==> src/rtl/icb_arb_n.sv <==
// N-master to 1-slave ICB arbiter: round-robin cmd arbitration, in-order rsp routing
// through an outstanding-ID FIFO, and detection of responses with no outstanding cmd.
module icb_arb_n #(
    parameter int unsigned MASTERS = 2,
    parameter int unsigned AW      = 32,
    parameter int unsigned DW      = 32,
    parameter int unsigned OUTS    = 4
) (
    input  logic                         clk,
    input  logic                         rst_n,
    input  logic [MASTERS-1:0]           m_cmd_valid,
    output logic [MASTERS-1:0]           m_cmd_ready,
    input  logic [MASTERS*AW-1:0]        m_cmd_addr,
    input  logic [MASTERS-1:0]           m_cmd_we,
    input  logic [MASTERS*DW-1:0]        m_cmd_wdata,
    input  logic [MASTERS*(DW/8)-1:0]    m_cmd_wem,
    output logic [MASTERS-1:0]           m_rsp_valid,
    input  logic [MASTERS-1:0]           m_rsp_ready,
    output logic [DW-1:0]                m_rsp_rdata,
    output logic                         m_rsp_error,
    output logic                         s_cmd_valid,
    input  logic                         s_cmd_ready,
    output logic [AW-1:0]                s_cmd_addr,
    output logic                         s_cmd_we,
    output logic [DW-1:0]                s_cmd_wdata,
    output logic [DW/8-1:0]              s_cmd_wem,
    input  logic                         s_rsp_valid,
    output logic                         s_rsp_ready,
    input  logic [DW-1:0]                s_rsp_rdata,
    input  logic                         s_rsp_error,
    output logic [$clog2(OUTS):0]        outs_cnt_o,
    output logic                         unexp_rsp_o
);

    localparam int unsigned IDW = (MASTERS > 1) ? $clog2(MASTERS) : 1;
    localparam int unsigned PW  = $clog2(OUTS);
    localparam int unsigned CW  = PW + 1;
    localparam int unsigned WW  = DW / 8;

    if (MASTERS < 2 || MASTERS > 8) begin : g_bad_masters
        $error("icb_arb_n: MASTERS must be in the range 2..8");
    end
    if (OUTS < 2 || (OUTS & (OUTS - 1)) != 0) begin : g_bad_outs
        $error("icb_arb_n: OUTS must be a power of 2 and at least 2");
    end

    logic [IDW-1:0] rr_ptr;
    logic [IDW-1:0] gnt;
    logic           any_req;
    logic [IDW-1:0] id_mem [OUTS];
    logic [PW-1:0]  wr_ptr;
    logic [PW-1:0]  rd_ptr;
    logic [CW-1:0]  cnt;
    logic [IDW-1:0] head;
    logic           full;
    logic           empty;
    logic           cmd_hs;
    logic           rsp_hs;

    // Rotate the request vector so the scan always starts at rr_ptr
    always_comb begin : arb_c
        logic [2*MASTERS-1:0] req_rot;
        int unsigned          sum;
        req_rot = {m_cmd_valid, m_cmd_valid} >> rr_ptr;
        sum     = 0;
        gnt     = '0;
        any_req = 1'b0;
        for (int unsigned k = 0; k < MASTERS; k++) begin
            if (!any_req && req_rot[k]) begin
                any_req = 1'b1;
                sum     = 32'(rr_ptr) + k;
                if (sum >= MASTERS) begin
                    sum = sum - MASTERS;
                end
                gnt = IDW'(sum);
            end
        end
    end

    // Granted master's fields drive the slave cmd channel
    always_comb begin : cmd_mux_c
        s_cmd_addr  = '0;
        s_cmd_we    = 1'b0;
        s_cmd_wdata = '0;
        s_cmd_wem   = '0;
        for (int unsigned i = 0; i < MASTERS; i++) begin
            if (gnt == IDW'(i)) begin
                s_cmd_addr  = m_cmd_addr[i*AW +: AW];
                s_cmd_we    = m_cmd_we[i];
                s_cmd_wdata = m_cmd_wdata[i*DW +: DW];
                s_cmd_wem   = m_cmd_wem[i*WW +: WW];
            end
        end
    end

    assign full        = (cnt == CW'(OUTS));
    assign empty       = (cnt == '0);
    assign head        = id_mem[rd_ptr];
    assign s_cmd_valid = rst_n & any_req & ~full;
    assign cmd_hs      = s_cmd_valid & s_cmd_ready;
    assign s_rsp_ready = rst_n & (empty | m_rsp_ready[head]);
    assign rsp_hs      = s_rsp_valid & s_rsp_ready & ~empty;
    assign m_rsp_rdata = s_rsp_rdata;
    assign m_rsp_error = s_rsp_error;
    assign outs_cnt_o  = cnt;

    // One-hot ready to the granted master, rsp valid to the FIFO head
    always_comb begin : onehot_c
        m_cmd_ready = '0;
        m_rsp_valid = '0;
        for (int unsigned i = 0; i < MASTERS; i++) begin
            m_cmd_ready[i] = cmd_hs & (gnt == IDW'(i));
            m_rsp_valid[i] = rst_n & ~empty & s_rsp_valid & (head == IDW'(i));
        end
    end

    always_ff @(posedge clk or negedge rst_n) begin
        if (!rst_n) begin
            rr_ptr      <= '0;
            wr_ptr      <= '0;
            rd_ptr      <= '0;
            cnt         <= '0;
            unexp_rsp_o <= 1'b0;
        end else begin
            unexp_rsp_o <= s_rsp_valid & empty;
            if (cmd_hs) begin
                rr_ptr <= (gnt == IDW'(MASTERS - 1)) ? '0 : gnt + IDW'(1);
                wr_ptr <= wr_ptr + PW'(1);
            end
            if (rsp_hs) begin
                rd_ptr <= rd_ptr + PW'(1);
            end
            case ({cmd_hs, rsp_hs})
                2'b10:   cnt <= cnt + CW'(1);
                2'b01:   cnt <= cnt - CW'(1);
                default: cnt <= cnt;
            endcase
        end
    end

    // ID storage needs no reset; only entries between rd_ptr and wr_ptr are ever read
    always_ff @(posedge clk) begin
        if (cmd_hs) begin
            id_mem[wr_ptr] <= gnt;
        end
    end

endmodule

==> config.mk <==
export PLATFORM = asap7
export DESIGN_NAME = icb_arb_n
export DESIGN_NICKNAME = d
export VERILOG_FILES = /design/src/rtl/icb_arb_n.sv
export SDC_FILE = /design/constraint.sdc
export NUM_CORES = 1
export LEC_CHECK = 0
export BUFFER_PORTS_ARGS = -buffer_cell BUFx4_ASAP7_75t_R
export CAP_MARGIN = 20
export CORE_ASPECT_RATIO = 2
export CORE_MARGIN = 1.5
export CORE_UTILIZATION = 36
export CORNER = TC
export DETAILED_ROUTE_END_ITERATION = 7
export GPL_ROUTABILITY_DRIVEN = 0
export PLACE_DENSITY = 0.95
export SLEW_MARGIN = 20
export SYNTH_ARGS = -nofsm -noshare
export SYNTH_HDL_FRONTEND = slang
export SYNTH_SLANG_ARGS = --single-unit
==> constraint.sdc <==
# times in ps, capacitances in fF
create_clock -name clk -period 610 [get_ports clk]
set_clock_uncertainty 10 [all_clocks]
set_input_delay 30.5 -clock clk [delete_from_list [all_inputs] [get_ports clk]]
set_output_delay 30.5 -clock clk [all_outputs]
set_load 5 [all_outputs]
==> results by group, run 1 <==
Status
  • Status: completed

Synthesis
  • Distinct cells, synth: 21
  • Mapped Avg Cell Area: approximately 0.1 um^2
  • Gate Count Post-Synth: 269
  • Sequential share of the synthesized area: 17.2%
  • Register bit total from synthesis: 13
  • Ys Warns: 1
  • Mapped Area: 26.7 um^2

Global route
  • Total GRT Usage: 10.2%
  • Global-route wire length before repair: 1.72 mm
  • Vias in the first global route: 3047
  • Total congestion overflow: 0
  • Pin count of the biggest net entering global routing: 73

Place
  • I/O Buffers: between 200 and 250
  • Cells after DPL: 540
  • Worst Setup Slack post-DPL: 254 ps
  • Detailed Place HPWL: 1.10 mm

Clock network
  • Clk Latency, worst-skew pair: roughly 49 ps
  • Root Buffer: BUFx4
  • H-tree Lvls: 1
  • CTS buffer count: 3
  • CTS max path bufs: 2
  • CTS resizes: 0
  • CTS tree: built
  • Sink Count: 13
  • Clock slew at reported path FFs: 18 ps

Drt
  • WL final: 1.25 mm
  • Wire length on M3: 589 um
  • TritonRoute pass-1 iters: 2
  • Wire length on M2: approximately 300 um
  • Avg WL per Cell: 2.28 um
  • WL M4: 190 um
  • Initial DRC count: 40
  • Via count: 3330
  • Vias per Instance: 6.07
  • Remaining DRCs: 0
  • Post-route ant nets: 0

Final layout
  • Final std cells w/o fill: between 500 and 600
  • ANT cells: 0
  • Layout area overhead: 87.5%
  • Commonest non-fill, non-tap cells in the layout: BUFx4, AND2x2, AO21x1
  • # nets final: 641
  • Ratio of cells with drive above 1 in the final layout: approximately 70%
  • Commonest non-fill, non-tap cell in the layout: BUFx4

Worst setup path
  • CP Launch Point: rr_ptr
  • RR Startpoint: rd_ptr[0]
  • Critical path launch point type: register
  • CP max FO: roughly 50
  • Crit path kind: reg -> out
  • Worst r2r dst: outs_cnt_o[1]
  • CP Capture Point: s_cmd_wdata[3]
  • Req. time, crit path: roughly 570 ps
  • Crit path arrival time: 375 ps
  • CP endpoint kind: primary output
  • Reg2reg setup slack: 313 ps
  • R2R cell count: 6

Floorplan
  • Die area: 138 um^2
  • Site row count: 44
  • IO Count: 291
  • Starting Density: 37.1%
  • Total core area: between 70 and 80 um^2
  • Die width: 9.09 um
  • Die Height: 15.2 um

Power
  • Final Power: just under 0.3 mW
  • Static Leak: 47.9 nW
  • PwrDens: 5860 nW/um^2
  • Max IR drop VDD: 969 uV

Min path
  • Hold WC Path Type: in -> async

STA
  • Max-slew violation count: 0
  • Final hold violations: 0
  • Achievable Freq: ~2.4 GHz
  • TNS Setup: 0 ps
  • Worst slew pin tran: between 100 and 150 ps
  • Fin crit share: 68.1%
  • RSZ-0062 raised after global routing: no
  • Final setup viols: 0
  • Final Critical Period: 416 ps
  • Slew headroom: 54.1%
  • Setup WS post-layout: ~190 ps

Job
  • Maxcap violations: 0
-- cell usage after synthesis --
library cell  instances  area, um^2
AND2x2               74        6.47
AO21x1               74        6.47
BUFx2                49        3.57
INVx1                11       0.481
DFFASRHQNx1           9        3.41
AND3x1                8       0.700
NOR2x1                8       0.700
NAND2x1               6       0.525
XNOR2x2               5       0.802
DFFHQNx1              4        1.17
OA211x2               4       0.467
AOI21x1               3       0.350
OA21x2                3       0.306
OR3x1                 3       0.262
AO32x1                2       0.233
AO21x2                1       0.102
BUFx6f                1       0.146
OAI21x1               1       0.117
TIEHIx1               1      0.0437
XNOR2x1               1       0.175
XOR2x2                1       0.160
-- power by group --
group	leakage (nW)	total, mW	internal, mW	switching, mW
Combinational	44.9	0.214	0.113	0.101
Sequential	2.52	0.0599	0.0446	0.0153
Clock	0.426	0.0191	0.0105	0.00860
Total	47.9	0.293	0.168	0.125
-- metrics by stage --
stage	utilization (%)	area, um^2	hold WS [ps]
floorplan	-	27.0	-0.663
global placement	68.0	48.8	24.7
detailed placement	68.0	48.8	25.1
CTS	68.8	49.4	10.4
global route	69.6	50.0	10.8
finish	69.6	50.0	10.2
-- kinds of logic after synthesis --
group,Yosys count,share of synthesized area [%]
xor+xnor,7,4.26
buf+inv,61,15.7
compound gates,88,30.2
flops,13,17.2
simple gates,99,32.5
other cells,1,0.164
-- worst min path at each step --
stage | cells past startpoint | to | start | slack [ps]
floorplan | 0 | outs_cnt_o[0] | rst_n | -0.7
global placement | 1 | rr_ptr | rst_n | 25
detailed placement | 1 | rr_ptr | rst_n | 25
CTS | 3 | rd_ptr[0] | rst_n | 10
global route | 3 | wr_ptr[1] | rst_n | 11
finish | 3 | rd_ptr[0] | rst_n | 10
-- worst max-delay path, stage by stage (launching register included) --
cell	delay, ps
DFFASRHQNx1	73
AOI21x1	75
BUFx3	75
AND2x2	37
AO21x1	18
BUFx4	30
-- layer usage --
metal,global-route usage [%],vias up
M1,-,1224
M2,14.7,1583
M3,22.0,321
M4,5.93,192
M5,7.00,10
M6,0.0979,0
M7,0,-
-- final cells by class --
type                            count  area, um^2
Tie cell                            9       0.394
Clock buffer                        4       0.379
Timing Repair Buffer              230        23.8
Inverter                           11       0.481
Tap cell                           88        2.57
Fill cell                         376        21.8
Multi-Input combinational cell    194        17.9
Sequential cell                    13        4.58
-- registers in the layout, indices dropped and copies added (netlist names) --
signal and flops:
rr_ptr 1, id_mem 4, outs_cnt_o 3, unexp_rsp_o 1
rd_ptr 2, wr_ptr 2
-- what timing repair did --
action | CTS | global route
hold buffers | 3 | 0
endpoints found under the hold margin | 10 | 0
setup buffers | 0 | 0
Power figures use the tool's default switching activity.
==> inputs of run 2 (changes only) <==
CORE_UTILIZATION = 30   (was 36)
PLACE_DENSITY = 0.87   (was 0.95)
clock period = 355 ps   (was 610 ps; I/O delays follow)
==> results by group, run 2 (same netlist as run 1, synthesis figures left out) <==
Clock network
  • H-tree Lvls: 1 (unchanged)
  • Sink Count: 13 (unchanged)
  • Clk Latency, worst-skew pair: 49 ps (about the same)
  • Root Buffer: BUFx4
  • CTS tree: built
  • Clock slew at reported path FFs: 18 ps (about the same)
  • CTS buffer count: 3 (unchanged)
  • CTS max path bufs: 2 (unchanged)
  • CTS resizes: 0 (unchanged)

Drt
  • Post-route ant nets: 0 (unchanged)
  • Vias per Instance: 5.76 (-5.0%)
  • WL final: 1.23 mm (-1.3%)
  • Avg WL per Cell: 2.20 um (-3.2%)
  • WL M4: 162 um (-15%)
  • Initial DRC count: 54 (+35%)
  • Via count: 3226 (-3.1%)
  • Wire length on M2: 324 um (+6.6%)
  • TritonRoute pass-1 iters: 2 (unchanged)
  • Remaining DRCs: 0 (unchanged)
  • Wire length on M3: 529 um (-10%)

Floorplan
  • IO Count: 291 (unchanged)
  • Starting Density: 31.0% (-6.1 points)
  • Die width: 9.67 um (+6.4%)
  • Total core area: 86.1 um^2 (+20%)
  • Die area: 158 um^2 (+15%)
  • Site row count: 48 (+9.1%)
  • Die Height: 16.3 um (+7.7%)

Worst setup path
  • Levels on crit path: 5 (unchanged)
  • CP cell instances: AOI21x1 > BUFx3 > AND2x2 > AO21x1 > BUFx4
  • Req. time, crit path: 327 ps (-242 ps)
  • CP Buf/Inv Count: 2 (unchanged)
  • CP max FO: 54 (+10%)
  • Critical path launch point type: register
  • CP top delay family: buffers and inverters
  • CP endpoint kind: primary output
  • Crit-path slowest cell: DFFASRHQNx1
  • CP peak stage delay: 70 ps (-5 ps)
  • R2R cell count: 6 (unchanged)
  • Crit path arrival time: 305 ps (-71 ps)
  • Crit path kind: reg -> out

Final layout
  • Layout area overhead: 88.2%
  • Max FFs per register: 4 (unchanged)
  • # fillers: 461 (+23%)
  • Fin util: 58.3% (-11 points)
  • ANT cells: 0 (unchanged)
  • Largest register by flop count: id_mem
  • Commonest non-fill, non-tap cell in the layout: BUFx4
  • # nets final: 644 (+0.47%)
  • Commonest non-fill, non-tap cells in the layout: BUFx4, AND2x2, AO21x1
  • Ratio of cells with drive above 1 in the final layout: 70.3% (+0.19 points)

Place
  • I/O Buffers: 224 (unchanged)
  • Detailed Place HPWL: 1.09 mm (-1.3%)
  • Worst Setup Slack post-DPL: 58.6 ps (-195 ps)

Power
  • Max IR drop VDD: 1800 uV (+86%)
  • PwrDens: 10000 nW/um^2 (+71%)
  • Static Leak: 47.6 nW (-0.52%)

STA
  • Slew headroom: 59.8% (+5.7 points)
  • Achievable Freq: between 3 and 4 GHz
  • Final hold violations: 0 (unchanged)
  • Final Critical Period: 332 ps
  • Worst slew pin tran: 129 ps (-18.2 ps)
  • Setup WS post-layout: 22.7 ps (-172 ps)
  • TNS Setup: 0 ps (unchanged)
  • Final setup viols: 0 (unchanged)
  • RSZ-0062 raised after global routing: no
  • Fin crit share: 93.6%
  • Max-slew violation count: 0 (unchanged)

Job
  • Maxcap violations: 0 (unchanged)

Global route
  • Vias in the first global route: 3183 (+4.5%)
  • Total congestion overflow: 0 (unchanged)
  • Global-route wire length before repair: 1.74 mm (+1.3%)
  • Total GRT Usage: 9.00% (-1.2 points)
  • Pin count of the biggest net entering global routing: 55 (-25%)

Status
  • Status: completed

Min path
  • Hold Path Cell Cnt: 3
  • Hold WC Path Type: in -> reg
## run 2: cell count changes in the layout (fill, tap and decap cells not counted), sizes merged
cell	delta
BUF	+3
## run 2: power breakdown
| part | leakage (nW) | switching [mW] | internal (mW) |
|---|---|---|---|
| clock | 0.426 | 0.0144 | 0.0180 |
| sequential | 2.52 | 0.0259 | 0.0766 |
| combinational | 44.7 | 0.175 | 0.193 |
## run 2: layout make-up
cell class	count	area (um^2)	share of cell area, %
timing repair buffer	233	23.7	47.2
multi-input combinational	194	17.9	35.6
sequential	13	4.58	9.12
tap	96	2.80	5.58
inverter	11	0.481	0.958
tie	9	0.394	0.784
clock buffer	4	0.379	0.755
## run 2: final timing paths
check	start	slack (ps)	end
setup / recovery	rr_ptr	23	s_cmd_wdata[30]
hold / removal	s_cmd_ready	3	rr_ptr
setup reg to reg	rd_ptr[0]	59	outs_cnt_o[1]
hold reg to reg	rr_ptr	54	rr_ptr
max in group asynchronous	rst_n	306	outs_cnt_o[2]
min in group asynchronous	rst_n	13	rd_ptr[1]
## run 2: timing repair
item	CTS	global route
hold endpoints to repair	10	0
hold buffers	4	0
setup buffers	0	0
## run 2: worst min-delay path, cell delays in order
cell     delay, ps
BUFx4           22
AND3x1          27
AOI21x1         10
## run 2: routing by layer
| layer | vias to the layer above | GRT usage (%) |
|---|---|---|
| M5 | 2 | 8.76 |
| M3 | 311 | 17.5 |
| M7 | - | 0 |
| M2 | 1478 | 14.2 |
| M1 | 1231 | - |
| M4 | 204 | 3.78 |
| M6 | 0 | 0.0423 |
## run 2: per-stage QoR
stage	cells	power, mW	instance area, um^2	hold slack, ps
detailed placement	552	0.470	49.5	11.9
global route	560	0.518	50.2	3.64
floorplan	277	0.355	27.0	-13.4
global placement	552	0.466	49.5	11.8
finish	560	0.502	50.2	2.76
CTS	560	0.504	50.2	2.70
==> inputs of run 3 (changes only) <==
CORE_ASPECT_RATIO = default   (was 2)
==> results by group, run 3 (same netlist as run 1, synthesis figures left out) <==
STA
  • Setup WS post-layout: 32.0 ps (+9.31 ps)
  • Final setup viols: 0 (unchanged)
  • Achievable Freq: 3.10 GHz (+2.9%)
  • TNS Setup: 0 ps (unchanged)
  • Worst slew pin tran: 118 ps (-10.6 ps)
  • Fin crit share: 91.0% (-2.6 points)
  • Max-slew violation count: 0 (unchanged)
  • Slew headroom: 63.1% (+3.3 points)
  • Final hold violations: 0 (unchanged)
  • RSZ-0062 raised after global routing: no
  • Final Critical Period: 323 ps (-9.31 ps)

Min path
  • Hold WC Path Type: in -> async

Worst setup path
  • CP dominant cell by count: NAND2x1
  • CP max FO: 6 (-89%)
  • CP top delay family: flip-flops
  • Crit path arrival time: 295 ps (-9 ps)
  • CP peak stage delay: 83 ps (+14 ps)
  • Crit-path slowest cell: DFFASRHQNx1
  • Critical path launch point type: register
  • CP Launch Point: rd_ptr[0]
  • Levels on crit path: 6 (+1)
  • CP cell instances: NAND2x1 > OA211x2 > OR3x1 > NAND2x1 > OA21x2 > BUFx4
  • Crit path kind: reg -> out
  • CP Buf/Inv Count: 1 (-1)
  • RR Startpoint: rd_ptr[0]
  • R2R cell count: 6 (unchanged)
  • Req. time, crit path: 327 ps (about the same)
  • CP endpoint kind: primary output

Global route
  • M4 usage: 5.40% (+1.6 points)
  • Total GRT Usage: 8.57% (-0.43 points)
  • M2 GRT Util: 16.0% (+1.7 points)
  • Most Crowded Layer GR: M2
  • Pin count of the biggest net entering global routing: 73 (+33%)
  • Vias in the first global route: 3049 (-4.2%)
  • Total congestion overflow: 0 (unchanged)
  • Grt M3 use: 15.4% (-2.1 points)
  • Global-route wire length before repair: 1.67 mm (-4.0%)

Final layout
  • Final std cells w/o fill: 529 (-5.5%)
  • Register Area: 4.58 um^2 (unchanged)
  • Layout area overhead: 83.7%
  • Multi-input logic area: 17.9 um^2 (unchanged)
  • # nets final: 641 (-0.47%)
  • Commonest non-fill, non-tap cell in the layout: BUFx4
  • Largest register by flop count: id_mem
  • Commonest non-fill, non-tap cells in the layout: BUFx4, AND2x2, AO21x1
  • Max FFs per register: 4 (unchanged)
  • Ratio of cells with drive above 1 in the final layout: 70.1% (-0.19 points)
  • # fillers: 495 (+7.4%)
  • ANT cells: 0 (unchanged)

Clock network
  • H-tree Lvls: 1 (unchanged)
  • CTS max path bufs: 2 (unchanged)
  • CTS buffer count: 3 (unchanged)
  • Clk Latency, worst-skew pair: 41 ps (-8 ps)
  • CTS tree: built
  • Root Buffer: BUFx2
  • Clock slew at reported path FFs: 23 ps (+6 ps)
  • Sink Count: 13 (unchanged)
  • Setup Buffers After CTS: 0 (unchanged)

Power
  • Static Leak: 47.1 nW (-1.1%)
  • Max IR drop VDD: 2700 uV (+50%)
  • PwrDens: 10000 nW/um^2 (about the same)

Floorplan
  • IO Count: 291 (unchanged)
  • Die area: 154 um^2 (-2.2%)
  • Die width: 12.4 um (+29%)
  • Die Height: 12.4 um (-24%)
  • Total core area: 86.3 um^2 (+0.20%)
  • Site row count: 34 (-29%)
  • Starting Density: 30.9% (-0.063 points)

Drt
  • Initial DRC count: 34 (-37%)
  • Vias per Instance: 5.92 (+2.8%)
  • Avg WL per Cell: 2.26 um (+2.4%)
  • Via count: 3132 (-2.9%)
  • Remaining DRCs: 0 (unchanged)
  • TritonRoute pass-1 iters: 3 (+1)
  • WL final: 1.19 mm (-3.2%)
  • Post-route ant nets: 0 (unchanged)

Place
  • Worst Setup Slack post-DPL: 57.9 ps (-0.719 ps)
  • I/O Buffers: 224 (unchanged)
  • Detailed Place HPWL: 1.06 mm (-2.5%)
  • Cells after DPL: 522 (-5.4%)

Status
  • Status: completed

Job
  • Maxcap violations: 0 (unchanged)
-- run 3: worst reg2reg max path, stage delays in order (launching register included) --
cell         delay (ps)
DFFASRHQNx1          83
NAND2x1              15
OA211x2              42
OR3x1                36
AO21x2               37
AO32x1               41
XNOR2x1              15
-- run 3: routing by layer --
metal / wire length, um / part of all wire (%)
M3: 440 / 37
M2: 343 / 29
M4: 231 / 19
M6: 3 / 0.25
M7: 0 / 0
M5: 175 / 15
-- run 3: worst paths after layout --
kind | slack, ps | to
max | 32 | s_rsp_ready
min in group clk | 8 | rr_ptr
min | 3 | rd_ptr[0]
min reg2reg | 54 | rr_ptr
max reg2reg | 60 | outs_cnt_o[1]
max in group asynchronous | 315 | outs_cnt_o[1]
-- run 3: per-stage QoR --
step | hold WS (ps) | utilization, % | power, mW | area, um^2
6_report | 2.65 | 56.8 | 0.490 | 49.0
5_1_grt | 2.32 | 56.8 | 0.507 | 49.0
4_1_cts | 2.41 | 56.8 | 0.493 | 49.0
3_5_place_dp | 12.6 | 56.2 | 0.468 | 48.5
3_3_place_gp | 12.0 | 56.2 | 0.463 | 48.5
2_1_floorplan | -13.4 | - | 0.355 | 27.0
-- run 3: area by class of cell --
| type | count | area share, % |
|---|---|---|
| repair buffers | 230 | 47.8 |
| inverters | 11 | 0.982 |
| well taps | 68 | 4.05 |
| multi-input cells | 194 | 36.5 |
| tie cells | 9 | 0.804 |
| clock buffers | 4 | 0.595 |
| flip-flops and latches | 13 | 9.35 |
-- run 3: report_power, final --
group,switching [mW],internal (mW)
clock network,0.0137,0.0114
logic,0.171,0.191
registers,0.0260,0.0763
total,0.211,0.278
-- run 3: repair_timing --
item / in CTS / in global routing
hold endpoints to repair: 10 / 0
gates resized for setup: 0 / 0
hold buffers: 3 / 0
